## src/rtl/serial_add_sub.sv

```systemverilog
// serial_add_sub: bit-serial adder/subtractor using one full-adder slice, LSB first
module serial_add_sub #(
    parameter int WIDTH = 8
) (
    input  logic             clk,
    input  logic             rst,
    input  logic             start,
    input  logic             sub,
    input  logic [WIDTH-1:0] a,
    input  logic [WIDTH-1:0] b,
    output logic             busy,
    output logic             done,
    output logic [WIDTH-1:0] result,
    output logic             cout,
    output logic             overflow
);
    localparam int CW = $clog2(WIDTH);
    typedef enum logic [1:0] {IDLE, RUN, DONE} state_t;
    state_t           state_q;
    logic [WIDTH-1:0] opa_q, opb_q, sum_q, result_q;
    logic [CW-1:0]    cnt_q;
    logic             carry_q, busy_q, done_q, cout_q, ovf_q;
    logic             s_d, carry_d;
    logic [WIDTH-1:0] sum_d;
    // single full-adder slice on the current LSBs
    always_comb begin
        s_d     = opa_q[0] ^ opb_q[0] ^ carry_q;
        carry_d = (opa_q[0] & opb_q[0]) | (carry_q & (opa_q[0] ^ opb_q[0]));
        sum_d   = {s_d, sum_q[WIDTH-1:1]};
    end
    // control FSM and datapath; carry_q on the MSB step is the carry into the MSB
    always_ff @(posedge clk) begin
        if (rst) begin
            state_q  <= IDLE;
            opa_q    <= '0;
            opb_q    <= '0;
            sum_q    <= '0;
            cnt_q    <= '0;
            carry_q  <= 1'b0;
            busy_q   <= 1'b0;
            done_q   <= 1'b0;
            result_q <= '0;
            cout_q   <= 1'b0;
            ovf_q    <= 1'b0;
        end else begin
            case (state_q)
                RUN: begin
                    opa_q   <= opa_q >> 1;
                    opb_q   <= opb_q >> 1;
                    sum_q   <= sum_d;
                    carry_q <= carry_d;
                    cnt_q   <= cnt_q + 1'b1;
                    if (cnt_q == CW'(WIDTH - 1)) begin
                        state_q  <= DONE;
                        busy_q   <= 1'b0;
                        done_q   <= 1'b1;
                        result_q <= sum_d;
                        cout_q   <= carry_d;
                        ovf_q    <= carry_q ^ carry_d;
                    end
                end
                default: begin
                    done_q <= 1'b0;
                    if (start) begin
                        state_q <= RUN;
                        busy_q  <= 1'b1;
                        opa_q   <= a;
                        opb_q   <= sub ? ~b : b;
                        carry_q <= sub;
                        cnt_q   <= '0;
                        sum_q   <= '0;
                    end else begin
                        state_q <= IDLE;
                    end
                end
            endcase
        end
    end
    assign busy     = busy_q;
    assign done     = done_q;
    assign result   = result_q;
    assign cout     = cout_q;
    assign overflow = ovf_q;
endmodule
```

## config.mk

```make
export PLATFORM = asap7
export DESIGN_NAME = serial_add_sub
export DESIGN_NICKNAME = d
export VERILOG_FILES = /design/src/rtl/serial_add_sub.sv
export SDC_FILE = /design/constraint.sdc
export NUM_CORES = 1
export LEC_CHECK = 0
export ABC_AREA = 1
export BUFFER_PORTS_ARGS = -buffer_cell BUFx4_ASAP7_75t_R
export CAP_MARGIN = 40
export CORE_UTILIZATION = 55
export CORNER = BC
export CTS_CLUSTER_DIAMETER = 8
export DETAILED_ROUTE_END_ITERATION = 16
export GPL_ROUTABILITY_DRIVEN = 0
export PLACE_DENSITY = 0.85
export SYNTH_ARGS = -nofsm -noshare
export SYNTH_HDL_FRONTEND = slang
export SYNTH_SLANG_ARGS = --single-unit
```

## constraint.sdc

```tcl
# times in ps, capacitances in fF
create_clock -name clk -period 230 [get_ports clk]
set_clock_uncertainty 20 [all_clocks]
set_input_delay 57.5 -clock clk [delete_from_list [all_inputs] [get_ports clk]]
set_output_delay 57.5 -clock clk [all_outputs]
set_load 2 [all_outputs]
```

## asap7_excerpts/config.mk

```make
# From asap7/config.mk (excerpt)
# The design's config.mk overrides what is set with ?=.
export DONT_USE_CELLS          = *x1p*_ASAP7* *xp*_ASAP7*
export DONT_USE_CELLS          += SDF* ICG*
export IO_PLACER_H             ?= M4
export IO_PLACER_V             ?= M5
export PLACE_DENSITY ?= 0.60
export MIN_ROUTING_LAYER       ?= M2
export MIN_CLK_ROUTING_LAYER   ?= M4
export MAX_ROUTING_LAYER       ?= M7
```

## asap7_excerpts/tech.lef

```lef
# From asap7/lef/asap7_tech_1x_201209.lef (excerpt)
LAYER M1
  TYPE ROUTING ;
  DIRECTION VERTICAL ;
  PITCH 0.036 ;
  WIDTH 0.018 ;
END M1
LAYER M2
  TYPE ROUTING ;
  DIRECTION HORIZONTAL ;
  WIDTH 0.018 ;
  PITCH 0.045 0.036 ;
END M2
LAYER M3
  TYPE ROUTING ;
  DIRECTION VERTICAL ;
  PITCH 0.036 ;
  WIDTH 0.018 ;
END M3
LAYER M4
  TYPE ROUTING ;
  DIRECTION HORIZONTAL ;
  PITCH 0.048 ;
  WIDTH 0.024 ;
END M4
LAYER M5
  TYPE ROUTING ;
  DIRECTION VERTICAL ;
  PITCH 0.048 ;
  WIDTH 0.024 ;
END M5
LAYER M6
  TYPE ROUTING ;
  DIRECTION HORIZONTAL ;
  PITCH 0.064 ;
  WIDTH 0.032 ;
END M6
LAYER M7
  TYPE ROUTING ;
  DIRECTION VERTICAL ;
  PITCH 0.064 ;
  WIDTH 0.032 ;
  TYPE ROUTING ;
  DIRECTION VERTICAL ;
END M7
# From asap7/lef/asap7sc7p5t_28_R_1x_220121a.lef (excerpt)
SITE asap7sc7p5t
  CLASS CORE ;
  SIZE 0.054 BY 0.270 ;
END asap7sc7p5t
```

## asap7_excerpts/setRC.tcl

```tcl
# From asap7/setRC.tcl (excerpt)
# kohm/um and fF/um, for estimates until the routed wires are extracted.
set_layer_rc -layer M2 -resistance 4.62311E-02 -capacitance 1.84542E-01
set_layer_rc -layer M3 -resistance 3.63251E-02 -capacitance 1.53955E-01
set_layer_rc -layer M4 -resistance 2.03083E-02 -capacitance 1.89434E-01
set_layer_rc -layer M5 -resistance 1.93005E-02 -capacitance 1.71593E-01
set_layer_rc -layer M6 -resistance 1.18619E-02 -capacitance 1.76146E-01
set_layer_rc -layer M7 -resistance 1.25311E-02 -capacitance 1.47030E-01
set_wire_rc -signal -resistance 3.23151E-02 -capacitance 1.73323E-01
set_wire_rc -clock -resistance 5.13971E-02 -capacitance 1.44549E-01
```

## asap7_excerpts/cells.lib

```liberty
/* Excerpt of the cell library that the flow read, with its values unchanged. Cells: for some kinds
   of gate, the type with the most total area after synthesis of the first run. Some cells of the
   worst setup path after synthesis of the first run are included. Some of that path's arcs have
   their delay table, with only the index points near the path's slews and loads. Of an arc's
   conditions, only those that set its delay on the path are kept. The other tables are samples, cut
   to their first index points. Units and nominal conditions, the same in each file, are given once.
   Other cells, attributes and tables are omitted. */
/* asap7/lib/NLDM/asap7sc7p5t_AO_RVT_FF_nldm_211120.lib.gz */
library (asap7sc7p5t_AO_RVT_FF_nldm_211120) {
  delay_model : table_lookup;
  capacitive_load_unit (1,ff);
  leakage_power_unit : "1pW";
  time_unit : "1ps";
  voltage_unit : "1V";
  nom_temperature : 0;
  nom_voltage : 0.77;
  operating_conditions (PVT_0P77V_0C) {
    process : 1;
    temperature : 0;
    voltage : 0.77;
  }
  lu_table_template (delay_template_7x7_x1) {
    variable_1 : input_net_transition;
    variable_2 : total_output_net_capacitance;
  }
  cell (AOI21x1_ASAP7_75t_R) {
    area : 0.11664;
    leakage_power () {
      value : 80.7926;
    }
    pin (Y) {
      direction : output;
      function : "(!A1 * !B) + (!A2 * !B)";
      timing () {
        related_pin : "A2";
        timing_sense : negative_unate;
        timing_type : combinational;
        cell_rise (delay_template_7x7_x1) {
          index_1 ("10, 20");
          index_2 ("0.36, 0.72");
          values ( \
            "7.76555, 8.77546", \
            "9.39493, 10.5845" \
          );
        }
        cell_fall (delay_template_7x7_x1) {
          index_1 ("10, 20");
          index_2 ("0.72, 1.44, 2.88");
          values ( \
            "6.92913, 8.51255, 11.4528", \
            "8.257, 10.0469, 13.3079" \
          );
        }
      }
      timing () {
        related_pin : "B";
        timing_sense : negative_unate;
        timing_type : combinational;
        when : "(A1 * !A2)";
        cell_rise (delay_template_7x7_x1) {
          index_1 ("5, 10, 20");
          index_2 ("2.88, 5.76, 11.52");
          values ( \
            "13.229, 20.5693, 35.1955", \
            "14.6989, 22.0752, 36.696", \
            "17.8818, 25.2913, 39.8242" \
          );
        }
      }
    }
    pin (A1) {
      direction : input;
      capacitance : 1.23979;
    }
    pin (A2) {
      direction : input;
      capacitance : 1.08977;
    }
    pin (B) {
      direction : input;
      capacitance : 1.24162;
    }
  }
}
/* asap7/lib/NLDM/asap7sc7p5t_INVBUF_RVT_FF_nldm_220122.lib.gz */
library (asap7sc7p5t_INVBUF_RVT_FF_nldm_211120) {
  lu_table_template (delay_template_7x7_x1) {
    variable_1 : input_net_transition;
    variable_2 : total_output_net_capacitance;
  }
  cell (BUFx2_ASAP7_75t_R) {
    area : 0.0729;
    pin (Y) {
      direction : output;
      function : "A";
      timing () {
        related_pin : "A";
        timing_sense : positive_unate;
        timing_type : combinational;
        cell_fall (delay_template_7x7_x1) {
          index_1 ("5, 10");
          index_2 ("1.44, 2.88, 5.76");
          values ( \
            "13.3951, 15.6055, 19.421", \
            "15.033, 17.2451, 21.0313" \
          );
        }
      }
    }
    pin (A) {
      direction : input;
      capacitance : 0.577042;
    }
  }
  cell (BUFx6f_ASAP7_75t_R) {
    area : 0.1458;
    pin (Y) {
      direction : output;
      function : "A";
      timing () {
        related_pin : "A";
        timing_sense : positive_unate;
        timing_type : combinational;
        cell_rise (delay_template_7x7_x1) {
          index_1 ("20, 40, 80");
          index_2 ("2.88, 5.76, 11.52");
          values ( \
            "15.2904, 17.0001, 19.9247", \
            "18.7636, 20.5212, 23.5191", \
            "23.2679, 25.1298, 28.2278" \
          );
        }
      }
    }
    pin (A) {
      direction : input;
      capacitance : 1.33316;
    }
  }
}
/* asap7/lib/NLDM/asap7sc7p5t_SIMPLE_RVT_FF_nldm_211120.lib.gz */
library (asap7sc7p5t_SIMPLE_RVT_FF_nldm_250407) {
  cell (NOR3x1_ASAP7_75t_R) {
    area : 0.16038;
    cell_leakage_power : 48.4867;
    leakage_power () {
      value : 48.4867;
    }
    pin (Y) {
      direction : output;
      function : "(!A * !B * !C)";
    }
    pin (A) {
      direction : input;
      capacitance : 1.43523;
    }
    pin (B) {
      direction : input;
      capacitance : 1.39649;
    }
    pin (C) {
      direction : input;
      capacitance : 1.3572;
    }
  }
}
/* asap7/lib/NLDM/asap7sc7p5t_SEQ_RVT_FF_nldm_220123.lib */
library (asap7sc7p5t_SEQ_RVT_FF_nldm_220123) {
  power_lut_template (passive_power_template_7x1) {
    variable_1 : input_transition_time;
  }
  cell (DFFHQNx1_ASAP7_75t_R) {
    area : 0.2916;
    leakage_power () {
      value : 150.698;
    }
    pin (QN) {
      direction : output;
      function : "IQN";
    }
    pin (CLK) {
      direction : input;
      capacitance : 0.52201;
      internal_power () {
        when : "(!D * !QN)";
        fall_power (passive_power_template_7x1) {
          index_1 ("5, 10, 20");
          values ( \
            "0.729938, 0.724046, 0.718802" \
          );
        }
      }
    }
    pin (D) {
      direction : input;
      capacitance : 0.62135;
    }
    ff (IQN,IQNN) {
      clocked_on : "CLK";
      next_state : "!D";
    }
  }
}
```

# Cells and area after synthesis of the first run, for the excerpt's cell types
# lib_cell count total_area_um2
set synth_cell_usage {}
lappend synth_cell_usage {DFFHQNx1 41 11.956}
lappend synth_cell_usage {AOI21x1 45 5.249}
lappend synth_cell_usage {NOR3x1 16 2.566}
lappend synth_cell_usage {BUFx2 10 0.729}
lappend synth_cell_usage {BUFx6f 3 0.437}
lappend synth_cell_usage {{other types (19)} 145 13.239}
lappend synth_cell_usage {{all cells} 260 34.176}

# Worst setup path after synthesis of the first run, arc by arc
# No wires, ideal clock.
dict set report synth_path_start {
  kind {in2reg}
  input_arrival_ps 57.5
}
# lib_cell pins edge_in_out input_transition_ps output_load_fF cell_delay_ps
set synth_arcs {}
lappend synth_arcs {BUFx2 {A to Y} {fall to fall} 0.0 5.70 17.7}
lappend synth_arcs {AOI21x1 {B to Y} {fall to rise} 17.1 8.94 32.4}
lappend synth_arcs {BUFx6f {A to Y} {rise to rise} 56.5 10.83 25.1}
lappend synth_arcs {AOI21x1 {A2 to Y} {rise to fall} 15.4 1.09 8.5}
lappend synth_arcs {AOI21x1 {A2 to Y} {fall to rise} 13.4 0.62 9.1}
dict set report synth_path_end {
  arrival_time_ps 150.4
  required_ps 196.1
  path_slack_ps 45.8
}

==> flow_summary_export.csv, run 1 <==
group,metric,value,unit
clocking,cts_root_buf,"BUFx2_ASAP7_75t_R",
timing,timing.slew.headroom,72.76,%
drt,drt-total-wl,506,µm
drt,drc,0,
drt,drt_first_iter_violations,18,
clocking,tritoncts_num_sinks,41,
timing,achievable-frequency,5184,MHz
cells_and_area,syn2layout_area_growth,14.55,%
clocking,buffer_count_from_post_cts_setup_fixing,0,
timing,layout_setup_ws,37.10,ps
floorplan,die_h,9.882,µm
drt,postRouteAntennaNets,0,
drt,wire_per_inst,1.446,µm
clocking,clk_transition_reported_paths,28,ps
global_routing,largest_net_degree_at_the_start_of_global_routing,26,
setup_path,cp_data_required_time,238,ps
drt,detailroute.wirelength.m3,230,µm
drt,vias_per_instance,6.140,
clocking,hold_buffers,0,
cells_and_area,final_net_count,314,
clocking,cts.htree.levels,2,
clocking,postCtsResizedCells,0,
logic_synthesis,yosysWarningCount,1,
drt,vias,2149,
setup_path,worst_setup_path_end_kind,"register",
timing,setup_violations,0,
cells_and_area,finish.instance_area,39.15,µm²
cells_and_area,layout_commonest_cell,"INVx1_ASAP7_75t_R",
setup_path,critPathMaxFanout,11,
timing,grt_setup_unrepaired,"no",
run,max_cap_viol_count,0,
logic_synthesis,postSynthCellCount,260,
logic_synthesis,synth_compound_gate_area_share,26.45,%
drt,wl_m4,35,µm
logic_synthesis,synth-seq-cells,41,
pwr,p_per_area,13560,nW/µm²
floorplan,top_level_ports,32,
cells_and_area,postLayoutCoreUtil,66.13,%
logic_synthesis,synth-xor-area-share,4.224,%
cells_and_area,antenna-diode-count,0,
global_routing,grt.total_usage,6.719,%
timing,fin_tns_setup,0,ps
clocking,cts.path.max_buffers,2,
clocking,tritoncts,"built",
pwr,max-vdd-ir-drop,0.003580,V
logic_synthesis,syn-cell-area,34.18,µm²
floorplan,core_area,59.19,µm²
pwr,cellLeakagePower,0.02239,µW
cells_and_area,layout_common_cells,"INVx1_ASAP7_75t_R (48), AOI21x1_ASAP7_75t_R (45), DFFHQNx1_ASAP7_75t_R (41), BUFx4_ASAP7_75t_R (31), NAND2x1_ASAP7_75t_R (29)",
place,postPlaceCellArea,38.53,µm²
drt,wire_length_on_m2,220,µm
setup_path,path_class,"reg2reg",
global_routing,number_of_global_route_vias_before_repair,2054,
logic_synthesis,mappedNetlistNets,281,
logic_synthesis,ys_types,24,
timing,timing.final.crit_share,83.87,%
timing,worst_slew_pin_slew,87.16,ps
setup_path,timing.reg2reg.worst_path_depth,5,
place,numPortBuffers,31,
cells_and_area,layout-drive-gt1-share,21.77,%
floorplan,placementRows,28,
place,dpl.hpwl,384.5,µm
floorplan,initial_utilization,57.73,%
global_routing,grt_overflow_total,0,
min_path,hold-path-cell-count,2,
clocking,worst_skew_pair.late_latency,41,ps
logic_synthesis,synth_simple_gate_area_share,22.61,%
floorplan,die_x,9.882,µm
logic_synthesis,yosysSeqAreaShare,34.98,%
logic_synthesis,syn-mean-instance-area,0.1314,µm²
place,post-place-ws,30.08,ps
logic_synthesis,synth_comb_area_leader,"compound AO/OA/AOI/OAI gates",
setup_path,critical_path_arrival,201,ps
clocking,cts-buffers-inserted,5,
min_path,hold_path_class,"in2reg",
run_status,run_status,"complete, no violations",
setup_path,worstSetupStartpointType,"register",
global_routing,grt_first_pass_wirelength,867,µm
timing,timing.final.crit_period,192.9,ps
timing,final_hold_viol_count,0,
logic_synthesis,yosys.area_share.adder,0.5973,%
floorplan,die_area,97.65,µm²
timing,timing_max_transition_violations_final,0,
pwr,fin_total_pwr,531.0,µW
drt,detailedRoute.firstPassIterationCount,2,
## metrics by stage
| step | instances | hold WS [ps] |
|---|---|---|
| 3_5_place_dp | 342 | 16.04 |
| 4_1_cts | 350 | 14.10 |
| 5_1_grt | 350 | 12.88 |
| 3_3_place_gp | 342 | 16.35 |
| 6_report | 350 | 14.54 |
| 2_1_floorplan | 260 | 15.06 |
## final timing paths
check | slack, ps | start | endpoint
worst min register to register | 16 | sum_q[5] | sum_q[4]
worst max-delay path | 37 | state_q[0] | opa_q[6]
worst min-delay path | 15 | rst | opb_q[3]
worst max register to register | 37 | state_q[0] | opa_q[6]
## worst max-delay path, stage by stage (launching register included)
cell	delay, ps
DFFHQNx1_ASAP7_75t_R	60
INVx6_ASAP7_75t_R	15
AOI21x1_ASAP7_75t_R	30
BUFx3_ASAP7_75t_R	31
NAND2x1_ASAP7_75t_R	12
AOI21x1_ASAP7_75t_R	9
## cells by family after synthesis
kind of cell,after synthesis
xor gates and xnor gates,9
adders and majority gates,1
and+or+nand+nor,66
buffers and inverters,67
AOI/OAI and AO/OA,76
DFF,41
## flip-flops by register name, indices dropped and copies added, names as in the netlist, 2 cells and up
register,flops
state_q,2
cnt_q,3
result,8
opb_q,8
opa_q,8
sum_q,7
## synthesized netlist by cell type
cell,instances,area [µm²]
INVx6_ASAP7_75t_R,1,0.1166
BUFx5_ASAP7_75t_R,1,0.1166
BUFx2_ASAP7_75t_R,10,0.7290
BUFx6f_ASAP7_75t_R,3,0.4374
NOR2x2_ASAP7_75t_R,1,0.1458
AND3x1_ASAP7_75t_R,2,0.1750
NAND2x1_ASAP7_75t_R,29,2.537
FAx1_ASAP7_75t_R,1,0.2041
XNOR2x2_ASAP7_75t_R,1,0.1604
AND2x2_ASAP7_75t_R,1,0.08748
XOR2x2_ASAP7_75t_R,8,1.283
AO21x1_ASAP7_75t_R,3,0.2624
INVx2_ASAP7_75t_R,1,0.05832
BUFx3_ASAP7_75t_R,2,0.1750
NAND3x1_ASAP7_75t_R,10,1.604
OAI22x1_ASAP7_75t_R,7,1.021
NOR3x1_ASAP7_75t_R,16,2.566
DFFHQNx1_ASAP7_75t_R,41,11.96
INVx1_ASAP7_75t_R,48,2.100
AOI211x1_ASAP7_75t_R,1,0.1750
NOR2x1_ASAP7_75t_R,7,0.6124
INVx3_ASAP7_75t_R,1,0.07290
OAI21x1_ASAP7_75t_R,20,2.333
AOI21x1_ASAP7_75t_R,45,5.249
## cell type report
type / count / area (µm²)
Clock buffer: 6 / 0.4374
Timing Repair Buffer: 42 / 4.184
Inverter: 51 / 2.347
Fill cell: 303 / 20.05
Tap cell: 56 / 1.633
Multi-Input combinational cell: 152 / 18.41
Sequential cell: 41 / 11.96
Clock inverter: 2 / 0.1750
## power breakdown
part / internal, µW / leakage, µW / total [µW] / switching, µW
Clock: 41.4 / 0.000391 / 137 / 95.5
Combinational: 42.9 / 0.0153 / 105 / 62.1
Sequential: 280 / 0.00671 / 289 / 9.06
## layer usage
layer  vias up  track usage (%)  part of all wire, %
M6           0                0                    0
M7           -                0                    0
M5           0            2.670                  4.0
M3          84            12.59                   45
M2        1154            15.62                   43
M4          23            1.943                  6.9
M1         888                -                    -
Power figures use the tool's default switching activity.
==> inputs of run 2 (changes only) <==
clock period = 185 ps   (was 230 ps; I/O delays follow)
==> flow_summary_export.csv, run 2 (same netlist as run 1, synthesis figures left out) <==
group,metric,value,unit
drt,drc,0,
run,max_cap_viol_count,0,
cells_and_area,filler_cell_count,296,
timing,worst_slew_pin_slew,84.42,ps
setup_path,worstSetupStartpointType,"register",
clocking,cts.path.max_buffers,2,
min_path,hold-path-cell-count,2,
cells_and_area,layout_common_cells,"INVx1_ASAP7_75t_R (47), AOI21x1_ASAP7_75t_R (45), DFFHQNx1_ASAP7_75t_R (41), BUFx4_ASAP7_75t_R (31), NAND2x1_ASAP7_75t_R (29)",
floorplan,top_level_ports,32,
setup_path,crit_path_max_incr_delay,40,ps
pwr,max-vdd-ir-drop,0.003990,V
timing,timing.final.crit_period,179.6,ps
cells_and_area,final-instance-count-excl-fill,353,
timing,timing.slew.headroom,73.62,%
global_routing,largest_net_degree_at_the_start_of_global_routing,24,
global_routing,grt_overflow_total,0,
pwr,fin_total_pwr,665.7,µW
floorplan,die_h,9.882,µm
drt,vias_per_instance,6.136,
drt,vias,2166,
timing,final_hold_viol_count,0,
setup_path,cp_cell_sequence,"INVx1 -> BUFx4",
pwr,cellLeakagePower,0.02334,µW
clocking,cts.htree.levels,2,
timing,achievable-frequency,5568,MHz
global_routing,grt_first_pass_wirelength,902,µm
drt,drt-total-wl,528,µm
drt,postRouteAntennaNets,0,
clocking,worst_skew_pair.late_latency,41,ps
global_routing,number_of_global_route_vias_before_repair,2098,
floorplan,die_area,97.65,µm²
pwr,cellInternalPower,455.9,µW
timing,setup_violations,0,
floorplan,placementRows,28,
timing,timing.final.crit_share,97.08,%
pwr,comb_power_share,20.2,%
setup_path,slowest_stage,"DFFHQNx1_ASAP7_75t_R",
timing,timing_max_transition_violations_final,0,
place,numPortBuffers,31,
cells_and_area,layout-drive-gt1-share,22.90,%
pwr,power_switching,209.7,µW
pwr,sw_frac_of_total,31.51,%
clocking,clk_transition_reported_paths,31,ps
place,dpl.hpwl,393.5,µm
cells_and_area,finish.instance_area,39.77,µm²
pwr,p_per_area,16740,nW/µm²
clocking,hold_buffers,0,
setup_path,cp_top_family,"flip-flops",
timing,fin_tns_setup,0,ps
drt,detailedRoute.firstPassIterationCount,2,
floorplan,core_area,59.19,µm²
timing,hold_slack,4.802,ps
run_status,run_status,"complete, no violations",
pwr,pwr-share-seq,54.0,%
cells_and_area,final_net_count,317,
clocking,cts_root_buf,"BUFx2_ASAP7_75t_R",
floorplan,initial_utilization,57.73,%
setup_path,worst_setup_path_end_kind,"primary output",
setup_path,critical_path_arrival,113,ps
setup_path,path_class,"reg2out",
cells_and_area,layout_commonest_cell,"INVx1_ASAP7_75t_R",
setup_path,timing.reg2reg.worst_path_depth,5,
setup_path,critical_path_cell_count,2,
place,dp.cells,344,
place,postPlaceCellArea,39.06,µm²
cells_and_area,syn2layout_area_growth,16.38,%
min_path,hold_path_class,"in2reg",
timing,grt_setup_unrepaired,"no",
setup_path,critical_path_buf_inv_count,2,
setup_path,cp_data_required_time,119,ps
cells_and_area,antenna-diode-count,0,
clocking,tritoncts,"built",
clocking,tritoncts_num_sinks,41,
floorplan,die_x,9.882,µm
setup_path,critPathMaxFanout,2,
clocking,cts-buffers-inserted,5,
drt,wire_per_inst,1.496,µm
pwr,relative_contribution_of_the_clock_network_to_total_power,25.8,%
drt,drt_first_iter_violations,21,
global_routing,grt.total_usage,6.927,%
-- run 2: worst paths after layout --
check                                 from        end  slack [ps]
worst max-delay path             result[6]  result[6]           5
worst min-delay path                 start   opb_q[7]           5
worst max register to register  state_q[0]   opb_q[0]           6
worst min register to register    sum_q[2]   sum_q[1]          17
-- run 2: power by group through the flow --
| stage | logic (µW) | clock network [µW] | registers [µW] |
|---|---|---|---|
| 2_1_floorplan | 111 | 0 | 370 |
| 6_report | 134 | 172 | 359 |
| 4_1_cts | 135 | 173 | 359 |
| 5_1_grt | 140 | 183 | 360 |
| 3_3_place_gp | 134 | 0 | 372 |
| 3_5_place_dp | 135 | 0 | 372 |
-- run 2: what timing repair did --
| item | 4_1_cts | 5_1_grt |
|---|---|---|
| endpoints found under the setup margin | 0 | 2 |
| hold endpoints to repair | 0 | 0 |
| setup buffers | 0 | 1 |
| gates resized for setup | 0 | 1 |
-- run 2: final cells by class --
cell class | instances | area (µm²) | share of cell area, %
sequential | 41 | 11.96 | 30.06
clock inverter | 2 | 0.1750 | 0.4399
tap | 56 | 1.633 | 4.106
timing repair buffer | 45 | 4.797 | 12.06
clock buffer | 6 | 0.4374 | 1.100
inverter | 51 | 2.362 | 5.938
multi-input combinational | 152 | 18.41 | 46.30
-- run 2: metal layers --
layer  wire length [µm]  global-route usage, %
M2                  220                  15.40
M3                  247                  13.61
M4                   40                  2.439
M5                   19                  2.239
M6                    0                      0
M7                    0                      0
-- run 2: per-stage QoR --
stage	util (%)	setup WS, ps
2_1_floorplan	-	6.962
3_3_place_gp	65.99	10.84
3_5_place_dp	65.99	9.724
4_1_cts	67.02	3.958
5_1_grt	67.19	0.2492
6_report	67.19	5.411
==> inputs of run 3 (changes only) <==
CORE_ASPECT_RATIO = 0.8   (was unset)
REMOVE_ABC_BUFFERS = 1   (was unset)
==> flow_summary_export.csv, run 3 (same netlist as run 1, synthesis figures left out) <==
group,metric,value,unit
drt,drt-total-wl,551,µm
timing,timing.final.crit_share,97.22,%
setup_path,critical_path_cell_count,2,
setup_path,cp_data_required_time,119,ps
cells_and_area,antenna-diode-count,0,
run_status,run_status,"complete, no violations",
floorplan,die_x,10.81,µm
timing,timing_max_transition_violations_final,0,
setup_path,crit_path_max_incr_delay,46,ps
drt,vias,2199,
place,dp.cells,345,
setup_path,path_class,"reg2out",
setup_path,critical_path_buf_inv_count,2,
place,numPortBuffers,31,
drt,detailedRoute.firstPassIterationCount,2,
global_routing,number_of_global_route_vias_before_repair,2134,
min_path,hold-path-cell-count,2,
drt,postRouteAntennaNets,0,
timing,timing.final.crit_period,179.9,ps
cells_and_area,final_net_count,325,
clocking,clk_transition_reported_paths,30,ps
timing,worst_slew_pin_slew,87.19,ps
setup_path,cp_cell_sequence,"INVx1 -> BUFx4",
min_path,hold_path_class,"in2reg",
setup_path,slowest_stage,"DFFHQNx1_ASAP7_75t_R",
cells_and_area,layout_common_cells,"INVx1_ASAP7_75t_R (47), AOI21x1_ASAP7_75t_R (45), DFFHQNx1_ASAP7_75t_R (40), BUFx4_ASAP7_75t_R (31), NAND2x1_ASAP7_75t_R (29)",
clocking,cts-buffers-inserted,5,
floorplan,die_h,9.050,µm
floorplan,die_area,97.86,µm²
timing,grt_setup_unrepaired,"no",
run,max_cap_viol_count,0,
drt,drc,0,
drt,drt_first_iter_violations,32,
min_path,worst_hold_startpoint,"start",
floorplan,top_level_ports,32,
timing,timing.slew.headroom,72.75,%
drt,wire_per_inst,1.552,µm
global_routing,largest_net_degree_at_the_start_of_global_routing,16,
setup_path,critical_path_arrival,114,ps
clocking,cts.htree.levels,2,
timing,fin_tns_setup,0,ps
pwr,cellLeakagePower,0.02425,µW
setup_path,timing.critical_path.from,"done",
drt,vias_per_instance,6.194,
clocking,tritoncts,"built",
timing,achievable-frequency,5560,MHz
timing,final_hold_viol_count,0,
cells_and_area,layout_commonest_cell,"INVx1_ASAP7_75t_R",
clocking,cts.path.max_buffers,2,
clocking,cts_root_buf,"BUFx2_ASAP7_75t_R",
floorplan,initial_utilization,57.88,%
setup_path,worst_setup_path_end_kind,"primary output",
setup_path,worstSetupStartpointType,"register",
global_routing,grt.total_usage,7.596,%
setup_path,cp_top_family,"flip-flops",
cells_and_area,filler_cell_count,300,
cells_and_area,final-instance-count-excl-fill,355,
setup_path,timing.reg2reg.worst_path_depth,5,
place,dpl.hpwl,424.2,µm
setup_path,critPathMaxFanout,2,
cells_and_area,layout-drive-gt1-share,25.25,%
pwr,p_per_area,19840,nW/µm²
floorplan,placementRows,25,
pwr,max-vdd-ir-drop,0.006095,V
setup_path,r2r-start,"state_q[0]",
clocking,worst_skew_pair.late_latency,41,ps
timing,setup_violations,0,
global_routing,grt_overflow_total,0,
cells_and_area,syn2layout_area_growth,19.11,%
floorplan,core_area,59.05,µm²
global_routing,grt_first_pass_wirelength,927,µm
clocking,tritoncts_num_sinks,41,
-- run 3: worst paths after layout --
| path | to | slack [ps] |
|---|---|---|
| setup / recovery | done | 5 |
| hold / removal | opb_q[7] | 6 |
| setup reg to reg | sum_q[7] | 7 |
| hold reg to reg | sum_q[3] | 14 |
-- run 3: through the flow --
stage	power (µW)	hold WS, ps	util [%]	setup slack [ps]	instance area, µm²
after detailed placement	510.0	15.75	66.40	3.802	39.21
after CTS	806.7	5.227	68.77	4.570	40.61
final	807.5	5.597	68.94	5.137	40.71
after global routing	823.7	5.391	68.94	0.6058	40.71
after global placement	508.6	15.46	66.40	6.382	39.21
after floorplan	464.3	14.78	-	-114.0	32.72
-- run 3: power by group --
group | switching (µW) | internal (µW) | total (µW)
Sequential | 11.7 | 348 | 360
Combinational | 79.7 | 60.2 | 140
Clock | 120 | 187 | 308
-- run 3: area by class of cell --
| cell class | count | area, µm² | share of cell area (%) |
|---|---|---|---|
| multi-input cells | 152 | 18.41 | 45.24 |
| flip-flops and latches | 41 | 11.97 | 29.41 |
| repair buffers | 53 | 5.190 | 12.75 |
| inverters | 51 | 2.362 | 5.802 |
| well taps | 50 | 1.458 | 3.582 |
| clock buffers | 8 | 1.312 | 3.223 |
-- run 3: layer usage --
metal  track usage (%)  up-vias  wire length (µm)
M5               3.145        0                23
M6                   0        0                 0
M3               14.29       94               264
M2               17.04     1170               211
M7                   0        -                 0
M4               2.673       25                51
M1                   -      910                 -
-- run 3: repair_timing --
action	in CTS	in global routing
setup buffers	0	1
resized for setup	1	1
endpoints found under the setup margin	1	2
pin swaps	0	1
hold buffers	1	0
endpoints found under the hold margin	3	0
